==> src/rtl/nanov_pkg.sv <==
// Shared constants, fetch state encoding and opcode decode for the nanov fetch path.
package nanov_pkg;

    localparam logic [31:0] NOP_INSTR    = 32'h0000_0013;
    localparam logic [7:0]  SPI_READ_CMD = 8'h03;

    localparam int CMD_BITS  = 8;
    localparam int ADDR_BITS = 24;
    localparam int WORD_BITS = 32;

    // opcode[6:2] values
    localparam logic [4:0] OP_JAL    = 5'b11011;
    localparam logic [4:0] OP_JALR   = 5'b11001;
    localparam logic [4:0] OP_BRANCH = 5'b11000;
    localparam logic [4:0] OP_IMM    = 5'b00100;
    localparam logic [4:0] OP_REG    = 5'b01100;

    typedef enum logic [2:0] {
        ST_RESTART,
        ST_CMD,
        ST_ADDR,
        ST_DATA,
        ST_EXEC
    } fetch_state_e;

    // Jumps, branches and shifts need a second 32-bit cycle in the core.
    function automatic logic two_cycle(input logic [4:0] op, input logic [1:0] f3);
        return (op == OP_JAL) || (op == OP_JALR) || (op == OP_BRANCH) ||
               (((op == OP_IMM) || (op == OP_REG)) && (f3 == 2'b01));
    endfunction

endpackage

==> src/rtl/nanov_spi_stream.sv <==
// SPI flash read streamer: issues 0x03 + 24-bit address, then assembles
// little-endian instruction words from the continuous data stream.
module nanov_spi_stream
    import nanov_pkg::*;
(
    input  logic        clk,
    input  logic        rst,
    input  logic        restart,
    input  logic        stall,
    input  logic [23:0] addr,
    input  logic        spi_miso,
    output logic        spi_select,
    output logic        spi_clk_en,
    output logic        spi_mosi,
    output logic [31:0] instr_next,
    output logic        phase_done,
    output logic        word_valid
);

    fetch_state_e phase;
    logic [4:0]   bit_cnt;
    logic [4:0]   last_bit;
    logic [4:0]   dst;
    logic [31:0]  tx_sr;
    logic [31:0]  rx_word;
    logic         in_restart;

    assign in_restart = restart || (phase == ST_RESTART);
    assign spi_select = in_restart;
    assign spi_clk_en = !in_restart && !stall;
    assign spi_mosi   = !in_restart && ((phase == ST_CMD) || (phase == ST_ADDR)) && tx_sr[31];

    always_comb begin
        case (phase)
            ST_CMD:  last_bit = 5'(CMD_BITS - 1);
            ST_ADDR: last_bit = 5'(ADDR_BITS - 1);
            default: last_bit = 5'(WORD_BITS - 1);
        endcase
    end

    assign phase_done = spi_clk_en && (bit_cnt == last_bit);
    assign word_valid = phase_done && (phase == ST_DATA);

    // Stream bit k lands at instr bit k^7: bytes little-endian, MSB first within a byte.
    assign dst = bit_cnt ^ 5'd7;

    always_comb begin
        instr_next = rx_word;
        if (spi_clk_en && (phase == ST_DATA))
            instr_next[dst] = spi_miso;
    end

    always_ff @(posedge clk or posedge rst) begin
        if (rst) begin
            phase   <= ST_RESTART;
            bit_cnt <= '0;
            tx_sr   <= '0;
            rx_word <= '0;
        end else if (in_restart) begin
            phase   <= ST_CMD;
            bit_cnt <= '0;
            tx_sr   <= {SPI_READ_CMD, addr};
        end else if (spi_clk_en) begin
            rx_word <= instr_next;
            tx_sr   <= {tx_sr[30:0], 1'b0};
            if (phase_done) begin
                bit_cnt <= '0;
                if (phase == ST_CMD)
                    phase <= ST_ADDR;
                else if (phase == ST_ADDR)
                    phase <= ST_DATA;
            end else begin
                bit_cnt <= bit_cnt + 5'd1;
            end
        end
    end

endmodule

==> src/rtl/nanov_fetch_sequencer.sv <==
// Fetch/sequencing front end of the bit-serial core: holds the current
// instruction and PC, prefetches over SPI and restarts the read on taken branches.
module nanov_fetch_sequencer
    import nanov_pkg::*;
#(
    parameter int unsigned          PC_BITS  = 22,
    parameter logic [PC_BITS-1:0]   RESET_PC = '0
) (
    input  logic        clk,
    input  logic        rst,
    input  logic        spi_miso,
    output logic        spi_select,
    output logic        spi_clk_en,
    output logic        spi_mosi,
    input  logic        branch,
    input  logic        shift_pc,
    input  logic [31:0] data_out,
    output logic [31:0] instr,
    output logic [2:0]  cycle,
    output logic [4:0]  counter,
    output logic        pc
);

    fetch_state_e       state, state_nx;
    logic [PC_BITS-1:0] pc_reg;
    logic [31:0]        instr_q;
    logic [31:0]        instr_next;
    logic [4:0]         counter_q;
    logic [2:0]         cycle_q;
    logic               branch_taken;
    logic               phase_done, word_valid;
    logic               is_exec, last_cycle, instr_end, taken;

    nanov_spi_stream u_stream (
        .clk        (clk),
        .rst        (rst),
        .restart    (state == ST_RESTART),
        .stall      (is_exec && (cycle_q != 3'd0)),
        .addr       (24'(pc_reg)),
        .spi_miso   (spi_miso),
        .spi_select (spi_select),
        .spi_clk_en (spi_clk_en),
        .spi_mosi   (spi_mosi),
        .instr_next (instr_next),
        .phase_done (phase_done),
        .word_valid (word_valid)
    );

    assign is_exec    = (state == ST_EXEC);
    assign last_cycle = two_cycle(instr_q[6:2], instr_q[13:12]) ? (cycle_q == 3'd1) : (cycle_q == 3'd0);
    assign instr_end  = is_exec && (counter_q == 5'd31) && last_cycle;
    assign taken      = branch_taken || branch;

    always_ff @(posedge clk or posedge rst) begin
        if (rst)
            state <= ST_RESTART;
        else
            state <= state_nx;
    end

    always_comb begin
        state_nx = state;
        case (state)
            ST_RESTART: state_nx = ST_CMD;
            ST_CMD:     if (phase_done) state_nx = ST_ADDR;
            ST_ADDR:    if (phase_done) state_nx = ST_DATA;
            ST_DATA:    if (word_valid) state_nx = ST_EXEC;
            ST_EXEC:    if (instr_end && taken) state_nx = ST_RESTART;
            default:    state_nx = ST_RESTART;
        endcase
    end

    always_ff @(posedge clk or posedge rst) begin
        if (rst) begin
            pc_reg       <= RESET_PC;
            instr_q      <= NOP_INSTR;
            counter_q    <= '0;
            cycle_q      <= '0;
            branch_taken <= 1'b0;
        end else begin
            if (shift_pc)
                pc_reg <= {pc_reg[0], pc_reg[PC_BITS-1:1]};
            if ((state == ST_DATA) && word_valid) begin
                instr_q   <= instr_next;
                counter_q <= '0;
                cycle_q   <= '0;
            end else if (is_exec) begin
                counter_q <= counter_q + 5'd1;
                if (branch)
                    branch_taken <= 1'b1;
                // Instruction end overrides any rotate requested on the same edge.
                if (instr_end) begin
                    cycle_q      <= '0;
                    branch_taken <= 1'b0;
                    if (taken) begin
                        pc_reg  <= data_out[PC_BITS-1:0];
                        instr_q <= NOP_INSTR;
                    end else begin
                        pc_reg  <= pc_reg + PC_BITS'(4);
                        instr_q <= instr_next;
                    end
                end else if (counter_q == 5'd31) begin
                    cycle_q <= cycle_q + 3'd1;
                end
            end
        end
    end

    if (PC_BITS < 32) begin : g_hi
        logic unused_hi;
        assign unused_hi = ^data_out[31:PC_BITS];
    end

    assign instr   = instr_q;
    assign counter = counter_q;
    assign cycle   = cycle_q;
    assign pc      = shift_pc & pc_reg[0];

endmodule

==> config.mk <==
export PLATFORM = ihp-sg13g2
export DESIGN_NAME = nanov_fetch_sequencer
export DESIGN_NICKNAME = d
export VERILOG_FILES = /design/src/rtl/nanov_pkg.sv /design/src/rtl/nanov_spi_stream.sv /design/src/rtl/nanov_fetch_sequencer.sv
export SDC_FILE = /design/constraint.sdc
export NUM_CORES = 1
export LEC_CHECK = 0
export BUFFER_PORTS_ARGS = -buffer_cell sg13g2_buf_2
export CORE_ASPECT_RATIO = 1.75
export CORE_UTILIZATION = 52
export DETAILED_ROUTE_END_ITERATION = 12
export PLACE_DENSITY_LB_ADDON = 0.3
export REMOVE_ABC_BUFFERS = 1
export SYNTH_ARGS = -nofsm -noshare
export SYNTH_HDL_FRONTEND = slang
export SYNTH_HIERARCHICAL = 1
export SYNTH_SLANG_ARGS = --single-unit
==> constraint.sdc <==
create_clock -name clk -period 2.4 [get_ports clk]
set_input_delay 0.24 -clock clk [delete_from_list [all_inputs] [get_ports clk]]
set_output_delay 0.24 -clock clk [all_outputs]
set_load 0.1 [all_outputs]
# ---- Word-level counts from Yosys, hierarchy flattened
# Index checks and enable logic that the tools add are counted.
dict set report totals {
  regBits 138
  in_bits 37
  word_cells 117
}
dict set report classes {
  addsub 4
  magnitude_cmp 2
  n_eq_ne 20
  muxes 38
  bitwise_logic 4
  n_reduce_logical 39
}
# cell n
set ops {}
lappend ops {{$mux 32} 7}
lappend ops {{$mux 22} 5}
lappend ops {{$mux 3} 13}
lappend ops {{$bwmux 32} 1}
lappend ops {{$mux 5} 5}
lappend ops {{$add 22x3->22 const B} 1}
lappend ops {{$eq 5x5->1 const B} 4}
lappend ops {{$pmux 3 s5} 1}
lappend ops {{$logic_and 1x1->1} 13}
lappend ops {{$eq 3x2->1 const B} 4}
lappend ops {{$add 5x1->5 const B} 2}
lappend ops {{$pmux 5 s2} 1}
lappend ops {{$reduce_bool 2->1} 5}
lappend ops {{$eq 3x1->1 const B} 3}
lappend ops {{$logic_not 3->1} 3}
lappend ops {{$reduce_bool 3->1} 3}
lappend ops {{$logic_or 1x1->1} 7}
lappend ops {{$lt 5x6->1 const B} 1}
lappend ops {{$ne 2x1->1 const B} 3}
lappend ops {{$reduce_and 2->1} 3}
lappend ops {{$reduce_and 3->1} 2}
lappend ops {{$demux 1 s5} 1}
lappend ops {{$eq 5x3->1 const B} 1}
lappend ops {{$eq 5x4->1 const B} 1}
lappend ops {{12 further kinds} 17}

# ---- Depth between registers and ports, before layout
# Gate-level depths: netlist of the first run.
dict set report depth {
  word_depth 11
  mapped_depth 13
}

# ---- Cells and area by module
# The synthesis of the first run kept the hierarchy.
# module n_inst cells_each area_each_um2 seq_area_each_um2
set by_module_without_submodules {}
lappend by_module_without_submodules {nanov_spi_stream 1 375 6827.5 3478.2}
lappend by_module_without_submodules {nanov_fetch_sequencer 1 399 6466.4 3233.3}

# ---- Least setup slack after synthesis of the first run
# OpenSTA, ideal clock, no wires.
dict set report synth_timing {
  kind {register to register}
  startpoint {register cycle_q[1] (netlist: cycle[1])}
  endpoint {register instr_q[4] (netlist: instr[4])}
  setup_ps 138
  arrival_time_ps 1832
  required_ps 2262
  path_slack_ps 430
  stages_incl_launch_ff 12
  synth_period_minus_slack_ps 1970
  cell_sequence {dfrbpq_1 > nor2_1 > a21oi_1 > nor2_1 > and4_1 > and3_2 > nand2_1 > or3_1 > o21ai_1 > buf_1 > buf_2 > o21ai_1}
}
# item line_no
set synth_lines {}
lappend synth_lines {{from (decl)} nanov_fetch_sequencer.sv:29} ;# logic [2:0] cycle_q;
lappend synth_lines {{from (signal assigned)} nanov_fetch_sequencer.sv:103} ;# cycle_q <= cycle_q + 3'd1;
lappend synth_lines {{$reduce_bool 3->1 (*)} nanov_fetch_sequencer.sv:38} ;# .stall (is_exec && (cycle_q != 3'd0)),
lappend synth_lines {{$logic_and 1x1->1 (*)} nanov_fetch_sequencer.sv:38}
lappend synth_lines {{$logic_not 1->1 (*)} nanov_spi_stream.sv:30} ;# assign spi_clk_en = !in_restart && !stall;
lappend synth_lines {{$logic_and 1x1->1 (*)} nanov_spi_stream.sv:30}
lappend synth_lines {{$logic_and 1x1->1 (*)} nanov_spi_stream.sv:41} ;# assign phase_done = spi_clk_en && (bit_cnt == last_bit);
lappend synth_lines {{$logic_and 1x1->1 (*)} nanov_spi_stream.sv:42} ;# assign word_valid = phase_done && (phase == ST_DATA);
lappend synth_lines {{net word_valid} nanov_fetch_sequencer.sv:31} ;# logic phase_done, word_valid;
lappend synth_lines {{$logic_and 1x1->1 (*)} nanov_fetch_sequencer.sv:83} ;# if ((state == ST_DATA) && word_valid) begin
lappend synth_lines {{$reduce_bool 2->1 (no line)} --}
lappend synth_lines {{$reduce_and 2->1 (no line)} --}
lappend synth_lines {{to (signal assigned)} nanov_fetch_sequencer.sv:84} ;# instr_q <= instr_next;
lappend synth_lines {{to (signal assigned)} nanov_fetch_sequencer.sv:100} ;# instr_q <= instr_next;
lappend synth_lines {{to (decl)} nanov_fetch_sequencer.sv:26} ;# logic [31:0] instr_q;
# The timed path passes the listed nets; every way through them passes the cells marked *. The select of a mux whose other input is x is not followed.
# A chain may end at the register's enable or synchronous reset.

# ---- Final worst setup path of the first run
dict set report layout_timing {
  startpoint {register cycle_q[1] (netlist: cycle[1])}
  endpoint {register instr_q[7] (netlist: instr[7])}
}
# The elaborated chain is that of the path after synthesis.

==> results.cfg, run 1 <==
[cts]
insertion_delay_ns = 0.37
cts_setup_buffers = 0
clk_path_buf_depth = 3
cts_made_buffers = 49
cts_tree = done
cts.sinks = 137
cts.hold.buffers_added = 0
cts_resized = 0
htreeDepth = 5
root_buffer = buf_8
clk_pin_slew_ns = 0.03

[grt]
grt_overflow = 0
antenna_found_initial = 0
track_usage_pct = 8.54
grt_pass1_wl_um = 38200
first_global_vias = 5804
grt_max_degree = 17

[synthesis]
yosysMostFrequentCell = dfrbpq_1
syn_area_um2 = 13300
synth_area_leaders = dfrbpq_1 50%, mux2_1 12%, nand2_1 4.9%
synth.yosys.seq_area_share_pct = 50.5
yosysTopAreaCell = dfrbpq_1
synth_warnings = 4
synth_cell_types = 36
ys_top_cells_by_count = 137 x dfrbpq_1, 90 x mux2_1, 89 x nand2_1
syn_inst = 774
synth-seq-cells = 137
synth_top_area_share_pct = 50.5
synth-main-ff-cell = dfrbpq_1
synth.avg_cell_area_um2 = 17.2

[critical_path]
path_class = flop to flop
critPathMaxFanout = 8
worst_setup_path_start_kind = flop
endpoint_kind = flop
cp.required_ns = 2.64
crit_arrival_ns = 2.32

[sta]
tns_ns = 0
timing.final.crit_period_ns = 2.08
setup_viol_count_final = 0
tightest_slew_ns = 0.789
fin_crit_sh_pct = 86.5
finalHoldViolCount = 0
fin_skew_ns = 0.0171
drv_fanout = 1
layout_setup_ws_ns = 0.325
fin_hold_ws_ns = 0.0675
max_freq_mhz = 482
drv_slew = 0
maxSlewHeadroom_pct = 68.5
rsz0062_at_grt = no

[layout]
diodes = 0
final-seq-area_um2 = 6710
instances_no_fill = 938
utilization_pct = 62.6
areaGrowthSynthToFinish_pct = 18.0
drive_gt1_share_pct = 15.7
multi_input_area_um2 = 5810
design_area_um2 = 15700
finalNetCount = 968
fillers = 1268

[route]
first_iter_violations = 372
wl_um = 24000
detail_route.wl_per_cell_um = 25.6
drt_first_pass_iters = 4
drtAntennaViolNets = 0
drt-vias-per-instance = 6.29
drcViolationCount = 0
routed-via-count = 5904

[floorplanning]
core_um2 = 25000
chipWidth_um = 156
num_rows = 55
io_pins = 81
start_util_pct = 53.1
die_h_um = 247
die_area_um2 = 38400
nWellTaps = 0

[placed_design]
routabilityCongestion = 0.491
dpl.hpwl_um = 18100
dp_slack_ns = 0.325
dp.cells = 880
placed_cell_area_um2 = 14100
portBuffers = 70

[power]
p_total_mw = 6.49
peakVddDrop_v = 0.0163
powerDensity_nw_per_um2 = 414
leakage_nw = 690

[job]
max-cap-violations = 0

[status]
violations = fanout limit
status = finished, violations left

[min_path]
hp-class = input pin to flop
==> routing by layer <==
metal | wire, um | vias up | share of wire [%] | track usage [%]
Metal1 | - | 3034 | - | -
Metal2 | 14500 | 2724 | 60 | 24.5
Metal3 | 8610 | 146 | 36 | 10.7
Metal4 | 884 | 0 | 3.7 | 0.368
Metal5 | 0 | - | 0 | 0
==> area by class of cell <==
class / count / area share [%]
clock inverters: 9 / 0.312
multi-input cells: 539 / 37.0
tie cells: 2 / 0.0925
inverters: 49 / 1.70
repair buffers: 153 / 8.48
flip-flops and latches: 137 / 42.8
clock buffers: 49 / 9.59
==> final timing paths <==
path	slack (ns)	from	end	cells after the start
min in group asynchronous	0.29	rst	pc_reg[10]	2
max in group asynchronous	1.59	rst	counter[1]	4
setup reg to reg	0.32	cycle[1]	instr[7]	10
hold reg to reg	0.30	u_stream/tx_sr[25]	u_stream/tx_sr[26]	2
hold / removal	0.07	data_out[0]	pc_reg[0]	3
setup / recovery	0.32	cycle[1]	instr[7]	10
==> critical path, cell delays in order, from the launching register on <==
cell and delay [ns]:
dfrbpq_1 0.22, nor2_1 0.13, a21oi_1 0.17, nor2_1 0.11, and4_1 0.22, and3_2 0.20, nand2_1 0.10, or3_1 0.18
o21ai_1 0.31, buf_8 0.24, o21ai_1 0.07
==> cells by family (layout without fill, tap and decap cells) <==
| logic type | after synthesis | in the layout | share of synthesized area, % |
|---|---|---|---|
| compound gates | 135 | 135 | 9.39 |
| xor+xnor | 32 | 32 | 3.49 |
| buf+inv | 97 | 260 | 5.77 |
| flops | 137 | 137 | 50.5 |
| mux | 92 | 92 | 12.6 |
| other cells | 1 | 2 | 0.0546 |
| simple gates | 280 | 280 | 18.2 |
==> report_power, final <==
part	internal, mW	switching [mW]
combinational	0.193	0.172
clock	1.98	0.820
sequential	3.18	0.145
==> layout by cell type, fill, tap and decap left out, types with 10 or more instances in the layout <==
cell / n
a21oi_1: 63
and2_1: 37
buf_1: 72
buf_16: 16
buf_2: 76
buf_8: 38
dfrbpq_1: 137
inv_1: 58
mux2_1: 90
nand2_1: 89
nand2b_1: 10
nand3_1: 13
nand4_1: 10
nor2_1: 70
nor3_1: 11
o21ai_1: 65
xnor2_1: 14
xor2_1: 18
No activity file was read; power rests on OpenSTA's default activity.
==> run 2: changes to the inputs <==
Settings changed: CTS_BUF_LIST set to sg13g2_buf_8, SETUP_SLACK_MARGIN set to 0.4, SKIP_LAST_GASP set to 1.
==> results.cfg, run 2 (same netlist as run 1, synthesis figures left out) <==
[sta]
drv_fanout = 1
rsz0062_at_grt = yes
tightest_slew_ns = 0.437
setup_viol_count_final = 0
drv_slew = 0
timing.final.crit_period_ns = 1.88
fin_crit_sh_pct = 78.2
finalHoldViolCount = 0
layout_setup_ws_ns = 0.524
fin_hold_ws_ns = 0.131
max_freq_mhz = 533
fin_skew_ns = 0.00735
maxSlewHeadroom_pct = 82.6

[critical_path]
reg2reg_depth = 12
endpoint_kind = flop
critPathMaxFanout = 8
cp.required_ns = 2.57
crit_arrival_ns = 2.05
path_class = flop to flop
worst_setup_path_start_kind = flop

[power]
p_switching_mw = 1.05
p_int_mw = 4.87
leakage_nw = 698
swShare_pct = 17.8
power_frac_clock_pct = 37.8
powerDensity_nw_per_um2 = 385
p_comb_share_pct = 6.2
peakVddDrop_v = 0.0111
pwr-share-seq_pct = 56.1

[status]
violations = fanout limit
status = finished, violations left

[floorplanning]
num_rows = 55
chipWidth_um = 156
die_area_um2 = 38400
die_h_um = 247
start_util_pct = 53.1
io_pins = 81
nWellTaps = 0
core_um2 = 25000

[route]
drt-vias-per-instance = 6.29
wl_um = 23800
drcViolationCount = 0
routed-via-count = 5917
wl_metal4_um = 1040
metal2Wirelength_um = 14200
drtAntennaViolNets = 0
detail_route.wl_per_cell_um = 25.3
first_iter_violations = 382
drt_first_pass_iters = 5
metal3_length_um = 8620

[cts]
clk_path_buf_depth = 3
htreeDepth = 5
cts.sinks = 137
clk_pin_slew_ns = 0.03
insertion_delay_ns = 0.30
cts_tree = done
root_buffer = buf_8
cts_made_buffers = 49
cts.hold.buffers_added = 0

[layout]
diodes = 0
finalNetCount = 970
multi_input_area_um2 = 5820
instances_no_fill = 940
areaGrowthSynthToFinish_pct = 15.7
fillers = 1301
final_cell_mix = 136 x dfrbpq_1, 90 x mux2_1, 89 x nand2_1
drive_gt1_share_pct = 16.5
final-seq-area_um2 = 6710
mostFrequentLayoutCell = dfrbpq_1
utilization_pct = 61.4

[placed_design]
dp_slack_ns = 0.325
dp.cells = 880
portBuffers = 70
routabilityCongestion = 0.491
dpl.hpwl_um = 18100

[grt]
grt_max_degree = 17
grt_overflow = 0
track_usage_pct = 8.46
antenna_found_initial = 0
first_global_vias = 5808
grt_pass1_wl_um = 38100

[job]
max-cap-violations = 0

[min_path]
min_delay_path_depth = 3
hp-class = input pin to flop
==> run 2: cell types whose count changed in the layout (fill, tap and decap cells not counted), sizes merged <==
cell	delta
buf	+2
==> run 2: final timing paths <==
kind / start / endpoint / slack [ns]
setup / recovery: cycle[1] / instr[29] / 0.52
hold / removal: data_out[0] / pc_reg[0] / 0.13
setup reg to reg: cycle[1] / instr[29] / 0.52
hold reg to reg: instr[9] / instr[9] / 0.30
max in group asynchronous: rst / u_stream/tx_sr[6] / 1.53
min in group asynchronous: rst / pc_reg[10] / 0.37
==> run 2: cell type report <==
type                       instances  area share, %
inverter                          49           1.73
clock buffer                      49           7.51
sequential                       137           43.6
clock inverter                     9          0.318
multi-input combinational        539           37.8
timing repair buffer             155           8.88
tie                                2         0.0943
==> run 2: critical path: stages, from the launching register on <==
cell and delay (ns):
dfrbpq_1 0.22, nor2_1 0.13, a21oi_2 0.12, nor2_1 0.10, and4_1 0.22, and3_2 0.20
nand2_1 0.10, or3_1 0.18, nand3_1 0.07, buf_2 0.15, buf_2 0.14, nand2_1 0.08
o21ai_1 0.05
==> run 2: through the flow <==
| stage | total power [mW] | setup TNS [ns] | cell area [um2] |
|---|---|---|---|
| after floorplan | 3.57 | -16.86 | 12800 |
| after global placement | 3.68 | 0 | 14100 |
| after detailed placement | 3.70 | 0 | 14100 |
| after CTS | 5.94 | 0 | 15400 |
| after global routing | 6.11 | 0 | 15400 |
| final | 5.92 | 0 | 15400 |
==> run 2: power by group through the flow <==
stage / Combinational [mW] / Clock [mW] / Sequential (mW)
final: 0.365 / 2.24 / 3.32
after global routing: 0.401 / 2.37 / 3.34
after CTS: 0.363 / 2.26 / 3.32
after detailed placement: 0.361 / 0 / 3.34
after global placement: 0.344 / 0 / 3.33
after floorplan: 0.268 / 0 / 3.30
==> run 2: per-layer routing <==
metal,vias to the layer above,track usage (%),part of all wire [%]
Metal1,3041,-,-
Metal2,2707,24.3,59
Metal3,167,10.8,36
Metal4,2,0.115,4.4
Metal5,-,0,0.042
==> run 2: timing repair <==
action | 4_1_cts | 5_1_grt
setup endpoints to repair | 29 | 25
resized for setup | 0 | 7
setup buffers | 2 | 0
cloned | 0 | 0
==> run 3: changes to the inputs <==
Clock period 2.4 ns to 1.9 ns, I/O delays scaled along.
==> results.cfg, run 3 (same netlist as run 1, synthesis figures left out) <==
[status]
status = finished, violations left
violations = fanout limit

[layout]
areaGrowthSynthToFinish_pct = 21.5
mostFrequentLayoutCell = dfrbpq_1
fillers = 1253
finalNetCount = 1018
final-seq-area_um2 = 6720
final_cell_mix = 131 x dfrbpq_1, 98 x buf_1, 90 x mux2_1
multi_input_area_um2 = 5950
diodes = 0
drive_gt1_share_pct = 22.2

[sta]
finalHoldViolCount = 0
fin_skew_ns = 0.00987
rsz0062_at_grt = yes
layout_setup_ws_ns = 0.323
fin_crit_sh_pct = 83.0
timing.final.crit_period_ns = 1.58
drv_slew = 0
drv_fanout = 1
maxSlewHeadroom_pct = 84.2
setup_viol_count_final = 0
tightest_slew_ns = 0.395
max_freq_mhz = 634

[floorplanning]
io_pins = 81
core_um2 = 25000
start_util_pct = 53.1
die_h_um = 247
num_rows = 55
chipWidth_um = 156
nWellTaps = 0
die_area_um2 = 38400

[route]
detail_route.wl_per_cell_um = 24.7
wl_um = 24400
drt-vias-per-instance = 6.12
drcViolationCount = 0
wl_metal4_um = 1060
drt_first_pass_iters = 4
metal3_length_um = 8850
metal2Wirelength_um = 14500
first_iter_violations = 319
drtAntennaViolNets = 0
routed-via-count = 6049

[grt]
grt_pass1_wl_um = 38200
track_usage_pct = 8.47
antenna_found_initial = 0
grt_overflow = 0
first_global_vias = 5887
grt_max_degree = 17

[placed_design]
routabilityCongestion = 0.496
portBuffers = 70
dp_slack_ns = 0.122
dpl.hpwl_um = 18000

[cts]
clk_path_buf_depth = 3
cts_made_buffers = 49
cts.sinks = 137
clk_pin_slew_ns = 0.03
insertion_delay_ns = 0.30
cts_tree = done
htreeDepth = 5
root_buffer = buf_8

[critical_path]
path_class = flop to flop
endpoint_kind = flop
r2r_slack_ns = 0.32
crit_arrival_ns = 1.75
critPathMaxFanout = 3
worst_setup_path_start_kind = flop
cp.required_ns = 2.07

[power]
peakVddDrop_v = 0.00561
powerDensity_nw_per_um2 = 463
p_total_mw = 7.48
leakage_nw = 666

[min_path]
hp-class = input pin to flop

[job]
max-cap-violations = 0
[run 3: cell count changes in the layout (fill, tap and decap cells not counted), moves of 2 or more]
| cell | change |
|---|---|
| nand2_1 | -31 |
| inv_2 | +2 |
| buf_8 | +8 |
| buf_16 | +2 |
| nand2_2 | +31 |
| buf_2 | +2 |
| buf_4 | +8 |
| nor2_1 | -4 |
| nor2_2 | +4 |
| dfrbpq_1 | -5 |
| inv_1 | -2 |
| dfrbpq_2 | +5 |
| buf_1 | +28 |
[run 3: routing by layer]
layer   share of wire [%]  GRT usage, %
Metal2                 59          24.4
Metal3                 36          10.7
Metal4                4.3         0.115
Metal5                  0             0
[run 3: report_power, final]
group	switching (mW)	internal [mW]
Clock	0.922	1.90
Combinational	0.220	0.248
Sequential	0.183	4.01
Total	1.32	6.16
[run 3: worst paths after layout]
check / from / depth (start not counted) / to
max in group asynchronous: rst / 4 / u_stream/rx_word[16]
setup reg to reg: state[1] / 15 / instr[24]
setup / recovery: state[1] / 15 / instr[24]
hold reg to reg: instr[22] / 2 / instr[22]
min in group asynchronous: rst / 2 / instr[23]
hold / removal: data_out[1] / 3 / pc_reg[1]
[run 3: layout make-up]
class / instances / share of cell area [%]
Timing Repair Buffer: 203 / 12.3
Clock inverter: 9 / 0.303
Multi-Input combinational cell: 539 / 36.9
Inverter: 49 / 1.67
Tie cell: 2 / 0.0899
Sequential cell: 137 / 41.6
Clock buffer: 49 / 7.16
[run 3: worst max-delay path, stage by stage (launching register included)]
cell	delay, ns
dfrbpq_2	0.20
nor2_2	0.06
nand2_2	0.04
a21oi_2	0.05
nor2_2	0.06
and4_1	0.15
buf_1	0.09
and3_2	0.16
nand2_2	0.07
or3_1	0.16
nand3_1	0.08
buf_1	0.08
buf_1	0.06
buf_2	0.08
nand2_2	0.06
o21ai_1	0.04
[run 3: repair_timing]
item	in CTS	in global routing
setup buffers	18	13
gates cloned	0	0
endpoints found under the setup margin	77	79
pin swaps	8	14
hold buffers	0	0
resized for setup	26	66
[run 3: metrics by stage]
step	cell area [um2]	instances	hold WS, ns	TNS (ns)	utilization [%]
floorplan	12800	727	0.273	-59.51	-
global placement	14200	899	0.270	0	56.8
finish	16200	988	0.0768	0	64.5
CTS	15700	975	0.0638	0	62.6
global route	16200	988	0.0652	0	64.5
detailed placement	14200	899	0.274	0	56.8
